===== config.mk =====
export PLATFORM = asap7
export DESIGN_NAME = uart_tx_dev
export DESIGN_NICKNAME = d
export VERILOG_FILES = /design/src/rtl/uart_tx_dev_pkg.sv /design/src/rtl/uart_fifo.sv /design/src/rtl/uart_tx_dev.sv
export SDC_FILE = /design/constraint.sdc
export NUM_CORES = 1
export LEC_CHECK = 0
export ABC_AREA = 0
export BUFFER_PORTS_ARGS = -buffer_cell BUFx2_ASAP7_75t_R
export CAP_MARGIN = 0
export CORE_ASPECT_RATIO = 1.1
export CORE_MARGIN = 1
export CORE_UTILIZATION = 50
export CORNER = BC
export CTS_BUF_LIST = BUFx4_ASAP7_75t_R BUFx8_ASAP7_75t_R
export DETAILED_ROUTE_END_ITERATION = 8
export PLACE_DENSITY_LB_ADDON = 0.2
export SYNTH_ARGS = -nofsm -noshare
export SYNTH_HDL_FRONTEND = slang
export SYNTH_SLANG_ARGS = --single-unit

===== constraint.sdc =====
# times in ps, capacitances in fF
create_clock -name clk -period 1040 [get_ports clk]
set_clock_uncertainty 20 [all_clocks]
set_input_delay 104 -clock clk [delete_from_list [all_inputs] [get_ports clk]]
set_output_delay 104 -clock clk [all_outputs]
set_load 2 [all_outputs]

===== src/rtl/uart_tx_dev_pkg.sv =====
// Shared register offsets, FSM encoding and baud helper for the memory-mapped UART transmitter.
package uart_tx_dev_pkg;

    localparam logic [1:0] UART_CTRL   = 2'd0;
    localparam logic [1:0] UART_STATUS = 2'd1;
    localparam logic [1:0] UART_DATA   = 2'd2;
    localparam logic [1:0] UART_DIV    = 2'd3;

    localparam int CTRL_TXEN  = 0;
    localparam int CTRL_IRQEN = 1;

    typedef enum logic [1:0] {
        UART_IDLE   = 2'd0,
        UART_START  = 2'd1,
        UART_DATA_S = 2'd2,
        UART_STOP   = 2'd3
    } uart_state_e;

    // Last baud-counter value of a bit; a zero divisor behaves like a divisor of one.
    function automatic logic [15:0] last_tick(input logic [15:0] div);
        return (div == 16'd0) ? 16'd0 : div - 16'd1;
    endfunction

endpackage


===== src/rtl/uart_fifo.sv =====
// Byte FIFO feeding the UART serialiser; a push while full is accepted only if a pop happens too.
module uart_fifo #(
    parameter int DEPTH = 4
) (
    input  logic                     clk,
    input  logic                     reset,
    input  logic                     push,
    input  logic [7:0]               din,
    input  logic                     pop,
    output logic [7:0]               dout,
    output logic                     full,
    output logic                     empty,
    output logic [$clog2(DEPTH):0]   count
);
    localparam int AW = $clog2(DEPTH);
    localparam int CW = AW + 1;

    logic [7:0]    mem [DEPTH];
    logic [AW-1:0] wr_ptr;
    logic [AW-1:0] rd_ptr;
    logic          do_push;
    logic          do_pop;

    assign full    = (count == CW'(DEPTH));
    assign empty   = (count == '0);
    assign do_pop  = pop && !empty;
    assign do_push = push && (!full || do_pop);
    assign dout    = mem[rd_ptr];

    // NOTE: storage carries no reset; the pointers and count define which entries are valid.
    always_ff @(posedge clk) begin
        if (do_push) mem[wr_ptr] <= din;
    end

    always_ff @(posedge clk or posedge reset) begin
        if (reset) begin
            wr_ptr <= '0;
            rd_ptr <= '0;
            count  <= '0;
        end else begin
            if (do_push) wr_ptr <= wr_ptr + AW'(1);
            if (do_pop)  rd_ptr <= rd_ptr + AW'(1);
            case ({do_push, do_pop})
                2'b10:   count <= count + CW'(1);
                2'b01:   count <= count - CW'(1);
                default: count <= count;
            endcase
        end
    end

endmodule


===== src/rtl/uart_tx_dev.sv =====
// Bridge-attached UART transmitter: register file, 8N1 baud FSM and level IRQ on drained idle line.
module uart_tx_dev
    import uart_tx_dev_pkg::*;
#(
    parameter logic [31:0] BASE      = 32'h0000_7F20,
    parameter int          DEPTH     = 4,
    parameter logic [15:0] DIV_RESET = 16'd4
) (
    input  logic        clk,
    input  logic        reset,
    input  logic [31:0] addr,
    input  logic        we,
    input  logic [3:0]  be,
    input  logic [31:0] wd,
    output logic [31:0] RD,
    output logic        IRQ,
    output logic        tx
);
    logic [1:0]             ctrl;
    logic [15:0]            divisor;
    logic                   ovf;
    uart_state_e            state;
    logic [7:0]             shreg;
    logic [2:0]             bitidx;
    logic [15:0]            cnt;

    logic                   sel;
    logic [1:0]             off;
    logic                   wr;
    logic                   push;
    logic                   pop;
    logic                   bit_end;
    logic [7:0]             fifo_dout;
    logic                   full;
    logic                   empty;
    logic [$clog2(DEPTH):0] count;
    logic                   unused_bits;

    assign sel     = (addr[31:4] == BASE[31:4]);
    assign off     = addr[3:2];
    assign wr      = we && sel;
    assign push    = wr && (off == UART_DATA) && be[0];
    assign pop     = (state == UART_IDLE) && ctrl[CTRL_TXEN] && !empty;
    assign bit_end = (cnt >= last_tick(divisor));

    assign unused_bits = ^{wd[31:16], be[3:2], addr[1:0]};

    uart_fifo #(.DEPTH(DEPTH)) u_fifo (
        .clk   (clk),
        .reset (reset),
        .push  (push),
        .din   (wd[7:0]),
        .pop   (pop),
        .dout  (fifo_dout),
        .full  (full),
        .empty (empty),
        .count (count)
    );

    always_ff @(posedge clk or posedge reset) begin
        if (reset) begin
            ctrl    <= '0;
            divisor <= DIV_RESET;
            ovf     <= 1'b0;
        end else begin
            if (wr && off == UART_CTRL && be[0]) ctrl <= wd[1:0];
            if (wr && off == UART_DIV) begin
                if (be[0]) divisor[7:0]  <= wd[7:0];
                if (be[1]) divisor[15:8] <= wd[15:8];
            end
            // A push onto a full FIFO is lost unless the serialiser pops in the same cycle.
            if (wr && off == UART_STATUS && be[0]) ovf <= 1'b0;
            else if (push && full && !pop)         ovf <= 1'b1;
        end
    end

    // NOTE: all FSM state uses non-blocking assignments so every register samples pre-edge values.
    always_ff @(posedge clk or posedge reset) begin
        if (reset) begin
            state  <= UART_IDLE;
            shreg  <= '0;
            bitidx <= '0;
            cnt    <= '0;
            tx     <= 1'b1;
            IRQ    <= 1'b0;
        end else begin
            IRQ <= ctrl[CTRL_IRQEN] && empty && (state == UART_IDLE);
            case (state)
                UART_IDLE: begin
                    cnt <= '0;
                    if (pop) begin
                        shreg <= fifo_dout;
                        tx    <= 1'b0;
                        state <= UART_START;
                    end else begin
                        tx <= 1'b1;
                    end
                end
                UART_START: begin
                    if (bit_end) begin
                        tx     <= shreg[0];
                        bitidx <= '0;
                        cnt    <= '0;
                        state  <= UART_DATA_S;
                    end else begin
                        cnt <= cnt + 16'd1;
                    end
                end
                UART_DATA_S: begin
                    if (bit_end) begin
                        cnt <= '0;
                        if (bitidx == 3'd7) begin
                            tx    <= 1'b1;
                            state <= UART_STOP;
                        end else begin
                            shreg  <= shreg >> 1;
                            tx     <= shreg[1];
                            bitidx <= bitidx + 3'd1;
                        end
                    end else begin
                        cnt <= cnt + 16'd1;
                    end
                end
                UART_STOP: begin
                    if (bit_end) begin
                        cnt   <= '0;
                        state <= UART_IDLE;
                    end else begin
                        cnt <= cnt + 16'd1;
                    end
                end
                default: state <= UART_IDLE;
            endcase
        end
    end

    // NOTE: RD gets a default before the case so no path through the block can infer a latch.
    always_comb begin
        RD = '0;
        case (off)
            UART_CTRL:   RD = {30'd0, ctrl};
            UART_STATUS: RD = {24'd0, 4'(count), ovf, empty, full, state != UART_IDLE};
            UART_DIV:    RD = {16'd0, divisor};
            default:     RD = '0;
        endcase
    end

endmodule


# Yosys cells after proc, flatten, opt, wreduce, memory -nomap -nowiden
# Memory sizes are Yosys's and may differ from the RTL's.
# Cells that the tools add are included.
# W data, S select, Z words.
[classes]
muxes = 28
n_eq_ne = 17
order_cmp = 1
n_addsub = 7
n_reduce_logical = 37
[ops]
columns = ["op", "n"]
rows = [
  ["$pmux W16 S3", 1],
  ["$mux W16", 2],
  ["$pmux W16 S2", 1],
  ["$eq A28 B11 Y1 const B", 1],
  ["$mux W8", 3],
  ["$add A16 B1 Y16 const B", 1],
  ["$ge A16 B16 Y1", 1],
  ["$logic_and A1 B1 Y1", 16],
  ["$logic_not A16 Y1", 1],
  ["$pmux W8 S2", 1],
  ["$sub A16 B1 Y16 const B", 1],
  ["$ne A2 B2 Y1 const B", 6],
  ["$pmux W3 S2", 2],
  ["$eq A2 B2 Y1 const B", 5],
  ["$mux W2", 5],
  ["$reduce_bool A2 Y1", 5],
  ["$mux W3", 3],
  ["$mux W1", 8],
  ["$pmux W2 S4", 1],
  ["$reduce_and A4 Y1", 2],
  ["$add A3 B1 Y3 const B", 2],
  ["$eq A2 B1 Y1 const B", 3],
  ["$eq A3 B3 Y1 const B", 2],
  ["$reduce_and A5 Y1", 1],
  ["other kinds (11)", 16],
]
[word_totals]
inputBits = 71
n_memories = 1
ram_bits = 32
reg_bits = 57
output_inout_bits = 34
[memory_table]
columns = ["memory", "depth", "width", "rd", "rd_ports_with_merged_regs", "write_ports", "line", "rtl"]
rows = [
  ["u_fifo.mem", 4, 8, 1, 0, 1, "uart_fifo.sv:18", "logic [7:0] mem [DEPTH];"],
]

# Logic depth before layout (Yosys ltp)
[depth]
word_depth = 8
mapped_depth = 14
ltp_nobuf = 10

# Cells and area by module
# A second synthesis with hierarchy kept.
[hier_totals]
hier_cells = 652
hier_area_um2 = 84.272
[by_module_without_submodules]
columns = ["mod", "n_inst", "seq_area_each_um2", "area_each_um2", "cells_each"]
rows = [
  ["uart_tx_dev", 1, 18.954, 56.337, 441],
  ["uart_fifo", 1, 11.985, 27.935, 211],
]

# Worst setup path after synthesis
# OpenSTA, ideal clock, no wires.
[synth_path]
path_kind = "input-to-reg"
startpoint = "input port addr[25]"
endpoint = "memory u_fifo.mem[3][6]"
path_slack_ps = 630.4
arrival_ps = 374.5
t_required_ps = 1005.0
path_buffers = 3
path_stages = 12
cell_sequence = "OR4x1 OR5x1 OR5x1 OR4x1 OR2x2 OR3x1 BUFx3 OR3x1 BUFx3 BUFx3 NAND2x1 OA21x2"
[synth_between]
elab_chain_len = 7
[synth_lines]
columns = ["item", "line", "rtl"]
rows = [
  ["from (decl)", "uart_tx_dev.sv:11", "input logic [31:0] addr,"],
  ["$eq A28 B11 Y1", "uart_tx_dev.sv:39", "assign sel = (addr[31:4] == BASE[31:4]);"],
  ["$logic_and A1 B1 Y1", "uart_tx_dev.sv:41", "assign wr = we && sel;"],
  ["$logic_and A1 B1 Y1 (2 in series)", "uart_tx_dev.sv:42", "assign push = wr && (off == UART_DATA) && be[0];"],
  ["$logic_and A1 B1 Y1", "uart_fifo.sv:27", "assign do_push = push && (!full || do_pop);"],
  ["$mux W1", "uart_fifo.sv:32", "if (do_push) mem[wr_ptr] <= din;"],
  ["$mux W1 (implied by the code)", "uart_fifo.sv:32", ""],
  ["to (decl)", "uart_fifo.sv:18", ""],
]
# Every way passes these cells.

# Worst setup path in the final report
[layout_path]
startpoint = "register divisor[8]"
endpoint = "register shreg[6]"
[layout_between]
elab_chain_len = 5
elab_cells_between_ends = 6
[layout_lines]
columns = ["item", "line", "rtl"]
rows = [
  ["from (decl)", "uart_tx_dev.sv:20", "logic [15:0] divisor;"],
  ["from (signal assigned)", "uart_tx_dev.sv:69", "if (be[1]) divisor[15:8] <= wd[15:8];"],
  ["$sub A16 B1 Y16 or $logic_not A16 Y1 (tied branches)", "uart_tx_dev_pkg.sv:21", "return (div == 16'd0) ? 16'd0 : div - 16'd1;"],
  ["$mux W16 (*)", "uart_tx_dev_pkg.sv:21", ""],
  ["$ge A16 B16 Y1 (*)", "uart_tx_dev.sv:44", "assign bit_end = (cnt >= last_tick(divisor));"],
  ["$ne A2 B2 Y1 (no source line) (*)", "-", ""],
  ["$reduce_and A4 Y1 (no source line) (*)", "-", ""],
  ["to (signal assigned)", "uart_tx_dev.sv:92", "shreg <= fifo_dout;"],
  ["to (signal assigned)", "uart_tx_dev.sv:116", "shreg <= shreg >> 1;"],
  ["to (decl)", "uart_tx_dev.sv:23", "logic [7:0] shreg;"],
]
# Every way passes the cells marked *; elsewhere a longest branch is shown, timed or not.
# A chain may end at the register's enable or synchronous reset.

==> flow_results.xml <==
<?xml version="1.0" encoding="UTF-8"?>
<metrics>
  <group name="clock_tree">
    <metric name="cts_inserted_buffers" unit="">9</metric>
    <metric name="root_buffer" unit="">BUFx4</metric>
    <metric name="tritoncts_clock_tree" unit="">done</metric>
    <metric name="ctsHoldBuffers" unit="">0</metric>
    <metric name="cts_num_sinks" unit="">89</metric>
    <metric name="htree_num_levels" unit="">3</metric>
    <metric name="clk-insertion-delay-late" unit="ps">49</metric>
    <metric name="clock_pin_slew_of_the_registers_on_the_worst_case_setup_and_hold_paths" unit="ps">21</metric>
    <metric name="cts-root-to-sink-buffers" unit="">2</metric>
    <metric name="cts_post_setup_buffers_inserted" unit="">0</metric>
    <metric name="cts_repair_resize_count" unit="">0</metric>
  </group>
  <group name="yosys">
    <metric name="synthTopCellsByArea" unit="">DFFASRHQNx1 27%, DFFHQNx1 12%, NAND2x1 7.4%, AO21x1 5.8%, OA21x2 5.3%</metric>
    <metric name="netlist_top_cells_count" unit="">68 x NAND2x1, 57 x DFFASRHQNx1, 54 x AO21x1, 50 x INVx1, 42 x OA21x2</metric>
    <metric name="total_standard_cell_area_after_synthesis" unit="um2">80.89</metric>
    <metric name="cell_taking_the_most_area_after_synthesis" unit="">DFFASRHQNx1</metric>
    <metric name="synth.avg_cell_area" unit="um2">0.1322</metric>
    <metric name="synth_sequential_area_ratio" unit="%">38.25</metric>
    <metric name="ys_warn_count" unit="">1</metric>
    <metric name="yosys.cell_count.top_type" unit="">NAND2x1</metric>
    <metric name="postSynth.asyncResetShare" unit="%">64.04</metric>
    <metric name="synth_flop_cell" unit="">DFFASRHQNx1</metric>
    <metric name="netlist.area_leader.share" unit="%">26.71</metric>
    <metric name="netlist_instances" unit="">612</metric>
    <metric name="synth_cell_types" unit="">45</metric>
    <metric name="synth_seq_cells" unit="">89</metric>
  </group>
  <group name="detailed_routing">
    <metric name="routedLengthm2" unit="um">617</metric>
    <metric name="post_drt_antenna_nets" unit="">0</metric>
    <metric name="vias_after_detailed_routing" unit="">5620</metric>
    <metric name="m4RoutedLength" unit="um">152</metric>
    <metric name="wl_m3" unit="um">753</metric>
    <metric name="dr.pass1.iters" unit="">4</metric>
    <metric name="postRouteWirelength" unit="um">1559</metric>
    <metric name="route.detailed.wl_per_inst" unit="um">1.920</metric>
    <metric name="viasPerCell" unit="">6.921</metric>
    <metric name="drc" unit="">0</metric>
    <metric name="drc_violation_total_after_the_first_tritonroute_iteration" unit="">231</metric>
  </group>
  <group name="floorplanning">
    <metric name="floorplan.core_area" unit="um2">160.0</metric>
    <metric name="die_height" unit="um">15.34</metric>
    <metric name="dieWidth" unit="um">14.13</metric>
    <metric name="ios" unit="">105</metric>
    <metric name="placement_rows" unit="">49</metric>
    <metric name="floorplan.initialDensity" unit="%">50.55</metric>
    <metric name="design.die.area" unit="um2">216.7</metric>
  </group>
  <group name="worst_setup_path">
    <metric name="arrival" unit="ps">431</metric>
    <metric name="startpoint_type" unit="">register</metric>
    <metric name="critPathMaxFanout" unit="">10</metric>
    <metric name="critical_path_class" unit="">reg -&gt; reg</metric>
    <metric name="timing.critical_path.required" unit="ps">1056</metric>
    <metric name="critical_path.endpoint_type" unit="">register</metric>
  </group>
  <group name="global_routing">
    <metric name="congestion_overflow_gr" unit="">0</metric>
    <metric name="grt_pass1_vias" unit="">5191</metric>
    <metric name="grt_first_pass_wirelength" unit="um">2480</metric>
    <metric name="grt_max_degree" unit="">58</metric>
    <metric name="gr-usage-all-layers" unit="%">8.976</metric>
  </group>
  <group name="sta">
    <metric name="timing.hold.ws" unit="ps">25.42</metric>
    <metric name="final.min_clock_period" unit="ps">415.0</metric>
    <metric name="final.setup.tns" unit="ps">0</metric>
    <metric name="slew-limit-headroom" unit="%">48.93</metric>
    <metric name="post-route-period-util" unit="%">39.90</metric>
    <metric name="timing.final.hold_violations" unit="">0</metric>
    <metric name="worstMarginPinSlew" unit="ps">163.4</metric>
    <metric name="maxClockFrequency" unit="MHz">2410</metric>
    <metric name="finalSetupViolCount" unit="">0</metric>
    <metric name="slew_violations" unit="">0</metric>
    <metric name="setup_slack" unit="ps">625.0</metric>
    <metric name="rsz0062_at_grt" unit="">false</metric>
  </group>
  <group name="placed_design">
    <metric name="place_ws" unit="ps">586.4</metric>
    <metric name="finalWeightedCongestion" unit="">0.5591</metric>
    <metric name="number_of_buffers_inserted_by_port_buffering" unit="">68</metric>
    <metric name="dp_hpwl" unit="um">1171</metric>
  </group>
  <group name="layout">
    <metric name="total_number_of_nets_in_the_final_design" unit="">780</metric>
    <metric name="area_delta_synth_final" unit="%">10.04</metric>
    <metric name="drive_gt1_share" unit="%">34.31</metric>
    <metric name="antenna_cells_inserted" unit="">0</metric>
  </group>
  <group name="status">
    <metric name="outcome" unit="">finished clean</metric>
  </group>
  <group name="power">
    <metric name="power_per_cell_area" unit="nW/um2">2198</metric>
    <metric name="leakage_power_summed_over_all_cells" unit="nW">53.67</metric>
    <metric name="vdd_drop_max" unit="mV">0.7740</metric>
  </group>
  <group name="flow_run">
    <metric name="max_cap_viol_count" unit="">0</metric>
  </group>
  <group name="worst_hold_path">
    <metric name="hold_class" unit="">reg -&gt; reg</metric>
  </group>
</metrics>
through the flow:
step	cells	area [um2]	power [W]	util (%)
finish	812	89.01	0.0001956	55.62
floorplan	683	84.00	0.0001187	-
global placement	796	87.45	0.0001244	54.65
CTS	812	89.01	0.0001965	55.62
detailed placement	796	87.45	0.0001245	54.65
global route	812	89.01	0.0002003	55.62
metal layers:
metal	global-route usage [%]	part of all wire, %	vias up
M1	-	-	2196
M2	20.87	40	3104
M3	18.19	48	286
M4	2.207	9.7	34
M5	2.527	2.2	0
M6	0	0	0
M7	0	0	-
path summary, 6_finish.rpt:
path                             startpoint                to  slack (ps)  cells past startpoint
setup / recovery                 divisor[8]          shreg[6]         625                     10
hold / removal             u_fifo.mem[3][3]  u_fifo.mem[3][3]          25                      2
setup reg to reg                 divisor[8]          shreg[6]         625                     10
hold reg to reg            u_fifo.mem[3][3]  u_fifo.mem[3][3]          25                      2
max in group asynchronous             reset                tx         861                      3
min in group asynchronous             reset            cnt[7]          64                      3
report_power, final:
part / internal (W) / switching [W]
Clock: 0.0000269 / 0.0000480
Sequential: 0.000106 / 0.0000000000139
Combinational: 0.00000550 / 0.00000949
state kept, by name (all words and copies together) (netlist names), 3 cells and up:
| register | flops |
|---|---|
| bitidx | 3 |
| cnt | 16 |
| divisor | 16 |
| shreg | 8 |
| u_fifo.count | 3 |
| u_fifo.mem | 32 |
placed cells by master, fill, tap and decap left out, types with 3 or more instances in the layout:
| master | count |
|---|---|
| AND3x1 | 19 |
| MAJx2 | 5 |
| OR3x1 | 18 |
| NOR3x1 | 5 |
| AO21x1 | 54 |
| OR5x1 | 4 |
| AOI211x1 | 6 |
| AOI21x1 | 4 |
| NAND2x1 | 68 |
| AND4x1 | 6 |
| INVx4 | 3 |
| OR4x1 | 6 |
| OA21x2 | 42 |
| NAND3x1 | 3 |
| BUFx2 | 68 |
| AO32x1 | 6 |
| AND5x1 | 3 |
| OAI22x1 | 3 |
| DFFASRHQNx1 | 57 |
| DFFHQNx1 | 32 |
| OA211x2 | 20 |
| OR2x2 | 22 |
| AND2x2 | 28 |
| BUFx4 | 10 |
| TIELOx1 | 16 |
| AO22x2 | 7 |
| AO31x2 | 3 |
| INVx1 | 51 |
| NOR2x1 | 34 |
| AND3x2 | 8 |
| TIEHIx1 | 57 |
| AO22x1 | 3 |
| OAI21x1 | 11 |
| XNOR2x2 | 13 |
worst max-delay path, cell delays in order (launching register included):
cell         delay (ps)
DFFASRHQNx1          70
AND4x1               45
AND5x1               42
XNOR2x2              28
AO32x1               23
OR3x1                23
OR4x1                27
AO21x1               33
AO32x1               37
NAND2x1              23
AO22x2               25
final cells by class:
cell class                 count  area, um2
fill                         834      71.02
multi-input combinational    417      43.23
sequential                    89      30.94
timing repair buffer          69      5.045
tie                           73      3.193
tap                           98      2.858
inverter                      50      2.187
clock buffer                  10      1.021
clock inverter                 6     0.5395
kinds of logic after synthesis:
| family | Yosys count | share of synthesized area [%] |
|---|---|---|
| buf+inv | 104 | 8.201 |
| other cells | 2 | 0.1081 |
| simple gates | 230 | 26.57 |
| fa+ha+maj | 5 | 0.8111 |
| xor+xnor | 15 | 2.992 |
| flops | 89 | 38.25 |
| compound gates | 167 | 23.07 |
Note: power is estimated with default switching activity, not from simulation.
